==> src/rtl/traffic_sensor_conditioner_pkg.sv <==
// Shared definitions for the traffic sensor conditioner: lane count, one-hot
// lane constants, default timing parameters and a one-hot check helper.
package traffic_pkg;

    localparam int NUM_LANES = 4;

    typedef logic [NUM_LANES-1:0] lane_mask_t;

    localparam lane_mask_t LANE1 = 4'b0001;
    localparam lane_mask_t LANE2 = 4'b0010;
    localparam lane_mask_t LANE3 = 4'b0100;
    localparam lane_mask_t LANE4 = 4'b1000;

    localparam int DEFAULT_DEBOUNCE_CYCLES = 8;
    localparam int DEFAULT_STUCK_CYCLES    = 1000;

    // True when exactly one lane bit is set; zero or multi-bit masks are rejected.
    function automatic logic is_one_hot(input lane_mask_t v);
        return (v != '0) && ((v & (v - 1'b1)) == '0);
    endfunction

endpackage

==> src/rtl/traffic_sensor_conditioner_if.sv <==
// Bundle between the loop sensors / light controller and the conditioner.
// The master side drives raw sensors and the controller's phase info; the
// slave side (the conditioner) returns demand, debounced levels and stuck flags.
interface traffic_sensor_conditioner_if;
    import traffic_pkg::*;

    lane_mask_t raw_in;
    lane_mask_t side;
    logic       next;
    lane_mask_t t_req;
    lane_mask_t sensed;
    logic       any_req;
    lane_mask_t stuck;

    modport master (
        output raw_in, side, next,
        input  t_req, sensed, any_req, stuck
    );

    modport slave (
        input  raw_in, side, next,
        output t_req, sensed, any_req, stuck
    );

endinterface

==> src/rtl/traffic_sensor_conditioner_debounce.sv <==
// Single-lane front end: two-flop synchroniser, consecutive-sample debounce
// counter, registered debounced level and a pulse marking its rising edge.
module sensor_debounce
    import traffic_pkg::*;
#(
    parameter int DEBOUNCE_CYCLES = DEFAULT_DEBOUNCE_CYCLES,
    parameter int DB_W            = 4
) (
    input  logic clk,
    input  logic reset,
    input  logic raw,
    output logic sensed,
    output logic rise
);

    localparam logic [DB_W-1:0] CNT_LAST = DB_W'(DEBOUNCE_CYCLES - 1);

    logic            s1;
    logic            s2;
    logic            sensed_prev;
    logic [DB_W-1:0] cnt;

    // Bring the asynchronous loop input into the clock domain; plain flop chain.
    always_ff @(posedge clk) begin
        if (reset) begin
            s1 <= 1'b0;
            s2 <= 1'b0;
        end else begin
            s1 <= raw;
            s2 <= s1;
        end
    end

    // Flip the debounced level only after an unbroken run of disagreeing samples;
    // any agreeing sample restarts the run so short glitches are swallowed.
    always_ff @(posedge clk) begin
        if (reset) begin
            cnt         <= '0;
            sensed      <= 1'b0;
            sensed_prev <= 1'b0;
        end else begin
            sensed_prev <= sensed;
            if (s2 == sensed) begin
                cnt <= '0;
            end else if (cnt == CNT_LAST) begin
                sensed <= s2;
                cnt    <= '0;
            end else begin
                cnt <= cnt + 1'b1;
            end
        end
    end

    assign rise = sensed & ~sensed_prev;

endmodule

==> src/rtl/traffic_sensor_conditioner.sv <==
// Top of the sensor conditioner: per-lane debounce front ends feeding sticky
// request latches that are cleared when the controller finishes a lane's phase.
// Optional build macro STUCK_DETECT_EN adds per-lane stuck-sensor detection
// that flags a loop held high too long and suppresses its request.
module traffic_sensor_conditioner
    import traffic_pkg::*;
#(
    parameter int DEBOUNCE_CYCLES = DEFAULT_DEBOUNCE_CYCLES,
    parameter int DB_W            = 4,
    parameter int STUCK_CYCLES    = DEFAULT_STUCK_CYCLES,
    parameter int STUCK_W         = 10
) (
    input  logic                         clk,
    input  logic                         reset,
    traffic_sensor_conditioner_if.slave  bus
);

    // Reject parameter sets whose counters could not hold their terminal value.
    if ((DEBOUNCE_CYCLES < 2) || ((2 ** DB_W) <= DEBOUNCE_CYCLES)) begin : g_bad_db_cfg
        $error("debounce parameters out of range");
    end
    if ((2 ** STUCK_W) <= STUCK_CYCLES) begin : g_bad_stuck_cfg
        $error("stuck parameters out of range");
    end

    lane_mask_t sensed_w;
    lane_mask_t rise;
    lane_mask_t clr;
    lane_mask_t t_req_q;
    lane_mask_t t_req_next;
    lane_mask_t stuck_q;
    lane_mask_t stuck_next;
    logic       any_req_q;

    for (genvar i = 0; i < NUM_LANES; i++) begin : g_lane
        sensor_debounce #(
            .DEBOUNCE_CYCLES (DEBOUNCE_CYCLES),
            .DB_W            (DB_W)
        ) u_debounce (
            .clk    (clk),
            .reset  (reset),
            .raw    (bus.raw_in[i]),
            .sensed (sensed_w[i]),
            .rise   (rise[i])
        );
    end

    // A malformed side mask must not clear anything, so only a clean one-hot
    // value qualifies the controller's phase-done pulse.
    assign clr = (bus.next && is_one_hot(bus.side)) ? bus.side : '0;

`ifdef STUCK_DETECT_EN
    localparam logic [STUCK_W-1:0] SCNT_MAX = STUCK_W'(STUCK_CYCLES);

    logic [STUCK_W-1:0] scnt      [NUM_LANES];
    logic [STUCK_W-1:0] scnt_next [NUM_LANES];

    // Count consecutive debounced-high cycles per lane, saturating at the limit,
    // and raise stuck once the limit is reached until the level drops.
    always_comb begin
        stuck_next = '0;
        for (int i = 0; i < NUM_LANES; i++) begin
            scnt_next[i] = '0;
            if (sensed_w[i]) begin
                scnt_next[i] = (scnt[i] == SCNT_MAX) ? SCNT_MAX : scnt[i] + 1'b1;
            end
            stuck_next[i] = sensed_w[i] & (stuck_q[i] | (scnt_next[i] == SCNT_MAX));
        end
    end

    // Hold the stuck counters and flags.
    always_ff @(posedge clk) begin
        if (reset) begin
            for (int i = 0; i < NUM_LANES; i++) begin
                scnt[i] <= '0;
            end
            stuck_q <= '0;
        end else begin
            for (int i = 0; i < NUM_LANES; i++) begin
                scnt[i] <= scnt_next[i];
            end
            stuck_q <= stuck_next;
        end
    end
`else
    assign stuck_next = '0;
    assign stuck_q    = '0;
`endif

    // New arrivals win over a same-cycle clear; stuck lanes never request.
    always_comb begin
        t_req_next = (rise | (t_req_q & ~clr)) & ~stuck_next;
    end

    // Register the demand latches and their OR from the same next-state value
    // so any_req never lags t_req.
    always_ff @(posedge clk) begin
        if (reset) begin
            t_req_q   <= '0;
            any_req_q <= 1'b0;
        end else begin
            t_req_q   <= t_req_next;
            any_req_q <= |t_req_next;
        end
    end

    assign bus.t_req   = t_req_q;
    assign bus.sensed  = sensed_w;
    assign bus.any_req = any_req_q;
    assign bus.stuck   = stuck_q;

endmodule

==> src/flat_wrapper.sv <==
// flat-port wrapper written by rule: the top's interface ports become plain ports
module traffic_sensor_conditioner_flat import traffic_pkg::*;
#(
    parameter int DEBOUNCE_CYCLES = DEFAULT_DEBOUNCE_CYCLES,
    parameter int DB_W            = 4,
    parameter int STUCK_CYCLES    = DEFAULT_STUCK_CYCLES,
    parameter int STUCK_W         = 10
)
  (clk, reset, bus_raw_in, bus_side, bus_next, bus_t_req, bus_sensed, bus_any_req, bus_stuck);
  traffic_sensor_conditioner_if bus_i ();
  input  logic clk;
  input  logic reset;
  input wire logic [$bits(bus_i.raw_in)-1:0] bus_raw_in;
  input wire logic [$bits(bus_i.side)-1:0] bus_side;
  input wire logic [$bits(bus_i.next)-1:0] bus_next;
  output wire logic [$bits(bus_i.t_req)-1:0] bus_t_req;
  output wire logic [$bits(bus_i.sensed)-1:0] bus_sensed;
  output wire logic [$bits(bus_i.any_req)-1:0] bus_any_req;
  output wire logic [$bits(bus_i.stuck)-1:0] bus_stuck;
  assign bus_i.raw_in = bus_raw_in;
  assign bus_i.side = bus_side;
  assign bus_i.next = bus_next;
  assign bus_t_req = bus_i.t_req;
  assign bus_sensed = bus_i.sensed;
  assign bus_any_req = bus_i.any_req;
  assign bus_stuck = bus_i.stuck;
  traffic_sensor_conditioner #(.DEBOUNCE_CYCLES(DEBOUNCE_CYCLES), .DB_W(DB_W), .STUCK_CYCLES(STUCK_CYCLES), .STUCK_W(STUCK_W)) u_core (.clk(clk), .reset(reset), .bus(bus_i));
endmodule
==> config.mk <==
export PLATFORM = ihp-sg13g2
export DESIGN_NAME = traffic_sensor_conditioner_flat
export DESIGN_NICKNAME = d
export VERILOG_FILES = /design/src/rtl/traffic_sensor_conditioner_pkg.sv /design/src/rtl/traffic_sensor_conditioner_if.sv /design/src/rtl/traffic_sensor_conditioner_debounce.sv /design/src/rtl/traffic_sensor_conditioner.sv /design/src/flat_wrapper.sv
export SDC_FILE = /design/constraint.sdc
export NUM_CORES = 1
export LEC_CHECK = 0
export ABC_AREA = 1
export ABC_CLOCK_PERIOD_IN_PS = 800
export BUFFER_PORTS_ARGS = -buffer_cell sg13g2_buf_4
export CAP_MARGIN = 20
export CORE_UTILIZATION = 40
export DETAILED_ROUTE_END_ITERATION = 10
export HOLD_SLACK_MARGIN = 0.06
export PLACE_DENSITY_LB_ADDON = 0.25
export SLEW_MARGIN = 20
export SYNTH_ARGS = -nofsm -noshare
export SYNTH_HDL_FRONTEND = slang
export SYNTH_SLANG_ARGS = --single-unit
==> constraint.sdc <==
create_clock -name clk -period 0.8 [get_ports clk]
set_clock_uncertainty 0.15 [all_clocks]
set_input_delay 0.12 -clock clk [delete_from_list [all_inputs] [get_ports clk]]
set_output_delay 0.12 -clock clk [all_outputs]
set_load 0.05 [all_outputs]
### Yosys cells after proc, flatten, opt, wreduce, memory -nomap -nowiden

Cells that the tools add are included.

* flip-flop bits (word level): 37
* input bits: 11

* $add $sub $neg: 5
* equality and inequality tests: 8
* muxes and demuxes: 1
* bitwise operators: 16
* reductions and logical operators: 13

Operators by type and width (number)
* $add 4x1->4 const B: 4
* $eq 4x3->1 const B: 4
* $reduce_or 3->1: 4
* $and 4x4->4: 2
* $not 1->1: 8
* $reduce_and 2->1: 4
* $and 1x1->1: 4
* $eq 1x1->1: 4
* $logic_not 4->1: 1
* $mux 4: 1
* $not 4->4: 1
* $or 4x4->4: 1
* $reduce_bool 4->1: 1
* $reduce_or 4->1: 1
* $sub 4x1->4 const B: 1
* $logic_and 1x1->1: 2

### Longest topological paths before layout

Gate-level depths: netlist of run 1.

* word-level depth: 10
* gate-level depth with buffers: 9

### Modules after synthesis

From an unflattened synthesis of run 1, not the netlist that was laid out.

* cells, all modules: 176
* area total of the unflattened synthesis: 2966.5 µm²

Modules (own cells, without submodules)
* sensor_debounce: times used 4, cells each 33, area each 602.4 µm², sequential area each 391.9 µm²
* traffic_sensor_conditioner: times used 1, cells each 44, area each 557.0 µm², sequential area each 244.9 µm²

### Worst setup path before layout of run 1

No wires, ideal clock.

* path type: input port to flip-flop
* start point: input port bus_side[1]
* end point: register u_core.any_req_q, in the netlist u_core.bus.any_req
* setup time: 0.118 ns
* arrival: 0.624 ns
* path slack: -0.092 ns
* cell stages on the path: 8
* path through: nor2_2 nand3_1 nand2_1 nand3_1 nand2_1 nand3_1 nor2_1 nor2b_1

* longest elaborated chain between the ends: 10

RTL lines
* start: declaration: RTL line flat_wrapper.sv:14 `input wire logic [$bits(bus_i.side)-1:0] bus_side;`
* $sub 4x1->4: RTL line traffic_sensor_conditioner_pkg.sv:19 `return (v != '0) && ((v & (v - 1'b1)) == '0);`
* $and 4x4->4: RTL line traffic_sensor_conditioner_pkg.sv:19
* $logic_not 4->1: RTL line traffic_sensor_conditioner_pkg.sv:19
* $logic_and 1x1->1: RTL line traffic_sensor_conditioner_pkg.sv:19
* $logic_and 1x1->1: RTL line traffic_sensor_conditioner.sv:50 `assign clr = (bus.next && is_one_hot(bus.side)) ? bus.side : '0;`
* $mux 4 (*): RTL line traffic_sensor_conditioner.sv:50
* $not 4->4 (*): RTL line traffic_sensor_conditioner.sv:92 `t_req_next = (rise | (t_req_q & ~clr)) & ~stuck_next;`
* $and 4x4->4 (*): RTL line traffic_sensor_conditioner.sv:92
* $or 4x4->4 (*): RTL line traffic_sensor_conditioner.sv:92
* $reduce_or 4->1 (*): RTL line traffic_sensor_conditioner.sv:103 `any_req_q <= |t_req_next;`
* end signal: assignment: RTL line traffic_sensor_conditioner.sv:103
* end: declaration: RTL line traffic_sensor_conditioner.sv:33 `logic any_req_q;`

Every way passes the cells marked *; elsewhere a longest branch is shown, timed or not.
A chain may end at the register's enable or synchronous reset.

### Worst setup path in the final report of run 1

* start point: register u_core.g_lane[0].u_debounce.sensed
* end point: register u_core.g_lane[0].u_debounce.cnt[2]

* longest elaborated chain between the ends: 2

RTL lines
* start: declaration: RTL line traffic_sensor_conditioner_debounce.sv:12 `output logic sensed,`
* start signal: assignment: RTL line traffic_sensor_conditioner_debounce.sv:39 `sensed <= 1'b0;`
* start signal: assignment: RTL line traffic_sensor_conditioner_debounce.sv:46 `sensed <= s2;`
* $eq 1x1->1: RTL line traffic_sensor_conditioner_debounce.sv:43 `if (s2 == sensed) begin`
* $reduce_or 3->1 (no source line)
* end signal: assignment: RTL line traffic_sensor_conditioner_debounce.sv:49 `cnt <= cnt + 1'b1;`
* end: declaration: RTL line traffic_sensor_conditioner_debounce.sv:21 `logic [DB_W-1:0] cnt;`

No other way between the ends.

==> flow_summary.toml, run 1 <==
[status]
status = "finished with violations"
violations = "hold timing, setup timing"

[timing]
drv_fanout = 0
timing.final.ws_setup_ps = -88.8
hold_viol = 4
fin_crit_sh_pct = 111
tightest_slew_ps = 133
slew_violations = 0
hold_ws_ps = -17.4
rsz0062_at_grt = "true"
max-slew-margin-rel_pct = 94.7
layout_min_cycle_time_ps = 889
setup_viol = 20
max_clock_freq_mhz = 1130

[detailed_routing]
wl_mm = 4.52
ant_nets = 0
via_per_inst = 4.33
post_drt_wl_per_cell_um = 16.1
drt-initial-drc-count = 56
drcViolationCount = 0
vias = 1213
first_pass_iters = 4

[clock_network]
cts_tree = "built"
clock-sinks = 37
clockRootBuffer = "buf_4"
clock_latency_ps = 220
cts_hold_buf = 4
cts.path.max_buffers = 2
cts.clk_slew.worst_paths_ps = 40
cts_buffers = 9
cts_max_level = 3

[die]
die-area_um2 = 14300
tap-cell-count = 0
initial_core_util_pct = 42.8
core_area_um2 = 6670
die_y_um = 119
pin_count = 24
die_w_um = 119
rows = 21

[global_routing]
grt_pass1_wl_mm = 7.19
track_usage_pct = 4.73
overflow = 0
grt_max_degree = 9
antenna_found_initial = 0
grt_pass1_vias = 1253

[synthesis]
netlist_top_cells_area = "dfrbpq_1 (64%), nor2_1 (7.4%), nand2_1 (5.1%)"
dominantRegCellSynth = "dfrbpq_1"
synth_area_um2 = 2850
ys_seq_area_share_pct = 63.5
yosysWarnings = 1
synth.largest_area_cell = "dfrbpq_1"
synthTopCellsByCount = "dfrbpq_1 (37), nor2_1 (29), inv_1 (23)"
avgSynthCellArea_um2 = 16.8
synth-seq-cells = 37
netlist_instances = 170
synth_top_area_share_pct = 63.5
synthDistinctLibCells = 17
yosysMostFrequentCell = "dfrbpq_1"

[place]
globalplace.congestion = 0.474
dpl.cell_count = 252
io_buffers = 19
place_hpwl_mm = 3.13

[hold_path]
hold_class = "input port to flop"

[final_layout]
n_fill_cell = 330
fin_cells = 280
diodes = 0
area_delta_synth_final_pct = 49.6
post_route_cells_drive_above_1_share_pct = 33.9
nNetsFinal = 286

[power_and_ir_drop]
finalPower_mw = 3.60
p_leak_nw = 181
power_density_nw_per_um2 = 845
ir_drop_uv = 8210

[critical_path]
worst_ep_arrival_time_ps = 840
cp_max_fo = 2
cp_data_required_time_ps = 750
crit_path_start_kind = "flop"
path_cells = "buf_8, xnor2_1, nor2_2, nand2b_1, a21oi_2"
critPathKind = "flop to flop"
cpPeakStageDelay_ps = 200
critPathSlowestCell = "dfrbpq_2"
endpoint_kind = "flop"

[flow_run]
cap_viol_max_count = 0
## final timing paths
check | from | end | slack [ps] | cells past startpoint
max reg2reg | u_core.g_lane[0].u_debounce.sensed | u_core.g_lane[0].u_debounce.cnt[2] | -90 | 5
min reg2reg | u_core.g_lane[3].u_debounce.s1 | u_core.g_lane[3].u_debounce.s2 | 110 | 1
max | u_core.g_lane[0].u_debounce.sensed | u_core.g_lane[0].u_debounce.cnt[2] | -90 | 5
min | reset | u_core.g_lane[2].u_debounce.cnt[1] | -20 | 4
## cells in the final DEF (no fill, tap or decap)
cell,netlist,final
buf_1,10,40
nand2b_1,4,4
tiehi,1,37
nand2_2,0,13
nor2b_2,0,1
nand4_1,1,1
buf_2,0,3
nor2_2,2,17
dfrbpq_2,0,15
dfrbpq_1,37,22
nor2_1,29,14
inv_1,23,22
xnor2_1,3,3
a21oi_2,1,7
inv_2,0,4
buf_16,0,2
o21ai_1,5,5
a21oi_1,13,7
nand2_1,20,7
buf_4,0,19
buf_8,0,10
dlygate4sd3_1,0,4
nor3_2,0,4
nor2b_1,11,10
nand3_1,5,5
tielo,1,4
## power breakdown
group | internal (mW) | switching, mW
registers | 2.53 | 0.00676
clock network | 0.479 | 0.435
logic | 0.0659 | 0.0909
total | 3.07 | 0.532
## kinds of logic (layout without fill, tap and decap cells)
group                  Yosys count  count (layout)  share of synthesized area [%]
flip-flops                      37              37                           63.5
buffers and inverters           33             104                           6.93
AO/OA/AOI/OAI                   19              19                           6.23
XOR/XNOR                         3               3                           1.53
AND/OR/NAND/NOR                 76              76                           21.2
other                            2              41                          0.509
## through the flow
step / util, % / setup WS, ps / cell area [um^2] / setup TNS [ps]
6_report: 64.0 / -88.8 / 4270 / -773
5_1_grt: 64.0 / -137 / 4270 / -1980
3_3_place_gp: 54.3 / -202 / 3620 / -910
3_5_place_dp: 54.3 / -234 / 3620 / -1150
4_1_cts: 61.4 / -72.0 / 4100 / -577
2_1_floorplan: - / -91.9 / 3170 / -124
## critical path, delay by kind of cell, from the launching register on
family,cells,cell delay (ps)
AND/OR/NAND/NOR,2,170
AO/OA/AOI/OAI,1,70
flip-flops,1,200
XOR/XNOR,1,100
buffers and inverters,1,70
## sequential cells by signal, indices dropped and copies added, names as in the netlist
| register | cells |
|---|---|
| u_core.bus.any_req | 1 |
| u_core.bus.t_req | 4 |
| u_core.g_lane.u_debounce.cnt | 16 |
| u_core.g_lane.u_debounce.s1 | 4 |
| u_core.g_lane.u_debounce.s2 | 4 |
| u_core.g_lane.u_debounce.sensed | 4 |
| u_core.g_lane.u_debounce.sensed_prev | 4 |
## timing repair
action	in CTS	in global routing
setup endpoints to repair	26	34
endpoints found under the hold margin	22	16
pin swaps	10	21
resized for setup	40	27
gates cloned	0	0
setup buffers	4	4
## layer usage
| metal | GRT usage (%) | up-vias | wire, um |
|---|---|---|---|
| Metal4 | 0 | 0 | 30 |
| Metal3 | 6.63 | 8 | 1630 |
| Metal1 | - | 722 | - |
| Metal2 | 13.1 | 483 | 2860 |
| Metal5 | 0 | - | 0 |
## area by class of cell
type                       instances  area [um^2]  area share, %
sequential                        37         1840           43.1
inverter                          23          132           3.11
clock buffer                      13          160           3.74
tie                               41          298           6.98
timing repair buffer              65          826           19.4
clock inverter                     3         16.3          0.383
multi-input combinational         98          994           23.3
No activity file was read; power rests on OpenSTA's default activity.
==> inputs of run 2 (changes only) <==
--- a/config.mk
+++ b/config.mk
@@ -7,7 +7,7 @@
 export LEC_CHECK = 0
 export ABC_AREA = 1
 export ABC_CLOCK_PERIOD_IN_PS = 800
-export BUFFER_PORTS_ARGS = -buffer_cell sg13g2_buf_4
+export BUFFER_PORTS_ARGS = -buffer_cell sg13g2_buf_2
 export CAP_MARGIN = 20
 export CORE_UTILIZATION = 40
 export DETAILED_ROUTE_END_ITERATION = 10
==> run 2 against run 1 <==
The run still ends with hold timing, setup timing unresolved; register-to-register slack gained 20 ps; clock power shrank 7.7%; sequential power is essentially flat; largest cell class unchanged; largest power group unchanged.
==> flow_summary.toml, run 2 (synthesis results as in run 1) <==
[die]
die_y_um = 119
initial_core_util_pct = 42.8
pin_count = 24
rows = 21
die-area_um2 = 14300
core_area_um2 = 6670
die_w_um = 119
tap-cell-count = 0

[critical_path]
path_cells = "nand2_2, nor2_2, inv_2, nor2_2, inv_2, buf_1, nand2_2, nor3_2"
critPathKind = "flop to flop"
crit_path_start_kind = "flop"
r2r-start = "u_core.g_lane[3].u_debounce.cnt[1]"
critPathSlowestCell = "dfrbpq_2"
cp_data_required_time_ps = 750
worst_ep_arrival_time_ps = 810
endpoint_kind = "flop"
reg2reg_depth = 8
critical_path_depth = 8
critPathTopFamily = "simple AND/OR/NAND/NOR gates"
rrSetupSlack_ps = -70
path_buf_inv = 3
cp-endpoint = "u_core.g_lane[3].u_debounce.cnt[1]"
startpoint = "u_core.g_lane[3].u_debounce.cnt[1]"
cpPeakStageDelay_ps = 190
r2r-end = "u_core.g_lane[3].u_debounce.cnt[1]"
cp_max_fo = 3

[detailed_routing]
first_pass_iters = 4
dr_wl_metal4_um = 13
vias = 1206
via_per_inst = 4.32
metal3_wirelength_mm = 1.69
drt-initial-drc-count = 38
ant_nets = 0
metal2Wirelength_mm = 2.60
wl_mm = 4.31
drcViolationCount = 0
post_drt_wl_per_cell_um = 15.4

[final_layout]
largest_register_ff_count = 16
final_util_pct = 63.0
max_flop_register = "u_core.g_lane.u_debounce.cnt"
post_route_cells_drive_above_1_share_pct = 33.3
final_cell_area_um2 = 4200
layout_common_cells = "buf_1 (37), tiehi (37), inv_1 (21)"
n_fill_cell = 339
area_delta_synth_final_pct = 47.3
nNetsFinal = 289
diodes = 0

[timing]
timing.final.ws_setup_ps = -67.9
fin_crit_sh_pct = 108
max_clock_freq_mhz = 1150
hold_ws_ps = -17.6
hold_viol = 2
drv_fanout = 0
rsz0062_at_grt = "true"
layout_min_cycle_time_ps = 868
tightest_slew_ps = 123
setup_viol = 18
max-slew-margin-rel_pct = 95.1
fin_tns_setup_ps = -517
slew_violations = 0

[clock_network]
cts_tree = "built"
cts.clk_slew.worst_paths_ps = 40
cts.path.max_buffers = 2
clock_latency_ps = 220
cts_hold_buf = 5
cts_buffers = 9
clockRootBuffer = "buf_4"
cts_max_level = 3
clock-sinks = 37

[status]
violations = "hold timing, setup timing"
status = "finished with violations"

[hold_path]
hold_class = "input port to flop"

[global_routing]
grt_max_degree = 9
antenna_found_initial = 0
track_usage_pct = 4.64
overflow = 0
grt_pass1_vias = 1240
grt_pass1_wl_mm = 7.04

[power_and_ir_drop]
ir_drop_uv = 9090
p_leak_nw = 183
power_density_nw_per_um2 = 840

[place]
io_buffers = 19
globalplace.congestion = 0.470
place_hpwl_mm = 3.01
place_area_um2 = 3530
preCtsSetupSlack_ps = -230

[flow_run]
cap_viol_max_count = 0
run 2: layout make-up:
type	count	area, um^2	area share (%)
Clock inverter	3	16.3	0.389
Inverter	23	134	3.20
Tie cell	41	298	7.08
Multi-Input combinational cell	98	969	23.1
Clock buffer	9	131	3.11
Sequential cell	37	1840	43.9
Timing Repair Buffer	68	809	19.3
run 2: where the power goes:
group          internal, mW  switching [mW]
Sequential             2.53         0.00640
Combinational        0.0594          0.0887
Clock                 0.423           0.421
run 2: metrics by stage:
step | std cells | power, mW
4_1_cts | 274 | 3.55
2_1_floorplan | 209 | 2.64
5_1_grt | 279 | 3.65
3_5_place_dp | 254 | 2.68
3_3_place_gp | 254 | 2.68
6_report | 279 | 3.53
run 2: worst min path at each step:
stage / startpoint / to / cells after the start
5_1_grt: reset / u_core.g_lane[0].u_debounce.cnt[1] / 4
4_1_cts: reset / u_core.g_lane[0].u_debounce.cnt[1] / 4
3_3_place_gp: u_core.g_lane[3].u_debounce.s1 / u_core.g_lane[3].u_debounce.s2 / 1
3_5_place_dp: u_core.g_lane[0].u_debounce.s1 / u_core.g_lane[0].u_debounce.s2 / 1
6_report: reset / u_core.g_lane[0].u_debounce.cnt[0] / 4
2_1_floorplan: bus_raw_in[0] / u_core.g_lane[0].u_debounce.s1 / 1
run 2: repair_timing:
action	CTS	global route
setup endpoints to repair	31	34
endpoints found under the hold margin	14	12
pin swaps	16	18
setup buffers	4	5
resized for setup	56	19
run 2: worst min-delay path, stage by stage:
cell and delay [ps]:
buf_4 90, nor2_2 40, nand2_2 40, nor2_2 30
run 2: metal layers:
metal / part of all wire (%) / up-vias / track usage (%)
Metal5: 0 / - / 0
Metal4: 0.30 / 0 / 0
Metal3: 39 / 4 / 6.71
Metal2: 60 / 481 / 12.5
Metal1: - / 721 / -
==> inputs of run 3 (changes only) <==
--- a/config.mk
+++ b/config.mk
@@ -12,6 +12,7 @@
 export CORE_UTILIZATION = 40
 export DETAILED_ROUTE_END_ITERATION = 10
 export HOLD_SLACK_MARGIN = 0.06
+export MAX_ROUTING_LAYER = Metal4
 export PLACE_DENSITY_LB_ADDON = 0.25
 export SLEW_MARGIN = 20
 export SYNTH_ARGS = -nofsm -noshare
==> run 3 against run 2 <==
The flow still finishes with violations (hold timing, setup timing); first-iteration DRC count shrank 7.9%; power decreased by 0.24%; critical path depth unchanged; setup slack about the same; fmax hardly changed; routed wire length is 0.58% higher; final cell count is the same; highest routed layer unchanged.
==> flow_summary.toml, run 3 (synthesis results as in run 1) <==
[status]
status = "finished with violations"
violations = "hold timing, setup timing"

[timing]
tightest_slew_ps = 124
max-slew-margin-rel_pct = 95.0
slew_violations = 0
drv_fanout = 0
fin_crit_sh_pct = 109
rsz0062_at_grt = "true"
timing.final.ws_setup_ps = -68.2
max_clock_freq_mhz = 1150
layout_min_cycle_time_ps = 868
setup_viol = 18
fin_tns_setup_ps = -503
hold_ws_ps = -16.2
hold_viol = 2

[global_routing]
grt_max_degree = 9
track_usage_pct = 6.45
overflow = 0
grt_pass1_wl_mm = 7.06
antenna_found_initial = 0
grt_pass1_vias = 1251
grt_util_metal3_pct = 6.71
use_metal2_pct = 12.5
grt.busiest_layer = "Metal2"
use_metal4_pct = 0

[final_layout]
nNetsFinal = 289
n_fill_cell = 339
fin_cells = 279
final_util_pct = 63.0
area_delta_synth_final_pct = 47.3
post_route_cells_drive_above_1_share_pct = 33.3
max_flop_register = "u_core.g_lane.u_debounce.cnt"
diodes = 0
layout_common_cells = "buf_1 (37), tiehi (37), inv_1 (21)"
largest_register_ff_count = 16

[clock_network]
cts_buffers = 9
cts.path.max_buffers = 2
clock_latency_ps = 220
clock-sinks = 37
cts_tree = "built"
cts.clk_slew.worst_paths_ps = 40
clockRootBuffer = "buf_4"
cts_max_level = 3
cts_hold_buf = 5

[power_and_ir_drop]
ir_drop_uv = 9080
p_leak_nw = 183
finalPower_mw = 3.52
power_density_nw_per_um2 = 838

[flow_run]
cap_viol_max_count = 0

[critical_path]
r2r-start = "u_core.g_lane[3].u_debounce.cnt[1]"
crit_path_start_kind = "flop"
cp_data_required_time_ps = 750
reg2reg_depth = 8
worst_ep_arrival_time_ps = 810
endpoint_kind = "flop"
critPathKind = "flop to flop"
r2r-end = "u_core.g_lane[3].u_debounce.cnt[1]"
cp_max_fo = 3
rrSetupSlack_ps = -70

[detailed_routing]
metal2Wirelength_mm = 2.61
post_drt_wl_per_cell_um = 15.5
drcViolationCount = 0
dr_wl_metal4_um = 20
via_per_inst = 4.34
ant_nets = 0
metal3_wirelength_mm = 1.70
first_pass_iters = 4
wl_mm = 4.33
vias = 1210
drt-initial-drc-count = 35

[die]
rows = 21
tap-cell-count = 0
pin_count = 24
die_y_um = 119
die_w_um = 119
initial_core_util_pct = 42.8
core_area_um2 = 6670
die-area_um2 = 14300

[place]
place_hpwl_mm = 3.01
io_buffers = 19
dpl.cell_count = 254
globalplace.congestion = 0.579

[hold_path]
hold_start = "reset"
hold-path-endpoint = "u_core.g_lane[0].u_debounce.cnt[0]"
hold_depth = 4
hold_class = "input port to flop"
==> run 3: cell counts in the layout (fill, tap and decap cells not counted) <==
Identical to the previous run, type by type.
==> run 3: layout make-up <==
cell class,count,area [um^2],share of cell area [%]
inverter,23,134,3.20
clock inverter,3,16.3,0.389
timing repair buffer,68,809,19.3
tie,41,298,7.08
multi-input combinational,98,969,23.1
sequential,37,1840,43.9
clock buffer,9,131,3.11
==> run 3: how the worst max path moves through the flow <==
stage / start / end / slack (ps)
CTS: u_core.g_lane[3].u_debounce.sensed / bus_sensed[3] / -70
detailed placement: bus_side[1] / u_core.bus.any_req / -230
floorplan: bus_side[1] / u_core.bus.any_req / -90
global placement: bus_side[1] / u_core.bus.any_req / -220
finish: u_core.g_lane[3].u_debounce.cnt[1] / u_core.g_lane[3].u_debounce.cnt[1] / -70
global route: u_core.g_lane[3].u_debounce.cnt[1] / u_core.g_lane[3].u_debounce.cnt[1] / -110
==> run 3: power by group <==
group	internal, mW	total [mW]	switching (mW)
logic	0.0594	0.148	0.0887
registers	2.53	2.53	0.00655
clock network	0.423	0.835	0.412
total	3.01	3.52	0.508
==> run 3: stage by stage <==
| stage | cell area (um^2) | setup slack (ps) |
|---|---|---|
| 2_1_floorplan | 3170 | -91.9 |
| 3_3_place_gp | 3530 | -217 |
| 6_report | 4200 | -68.2 |
| 4_1_cts | 4090 | -67.9 |
| 5_1_grt | 4200 | -112 |
| 3_5_place_dp | 3530 | -230 |
==> run 3: worst max-delay path, cell delays in order (launching register included) <==
cell and delay [ps]:
dfrbpq_2 190, nand2_2 40, nor2_2 30, inv_2 30
nor2_2 30, inv_2 30, buf_1 80, nand2_2 80
nor3_2 70
==> run 3: repair_timing <==
action,in CTS,in global routing
endpoints found under the setup margin,31,34
gates resized for setup,56,19
setup buffers,4,5
endpoints found under the hold margin,14,12
pin swaps,16,18
==> run 3: routing by layer <==
layer   part of all wire (%)  vias up
Metal1                     -      721
Metal2                    60      483
Metal3                    39        6
Metal4                  0.46        0
Metal5                     0        -
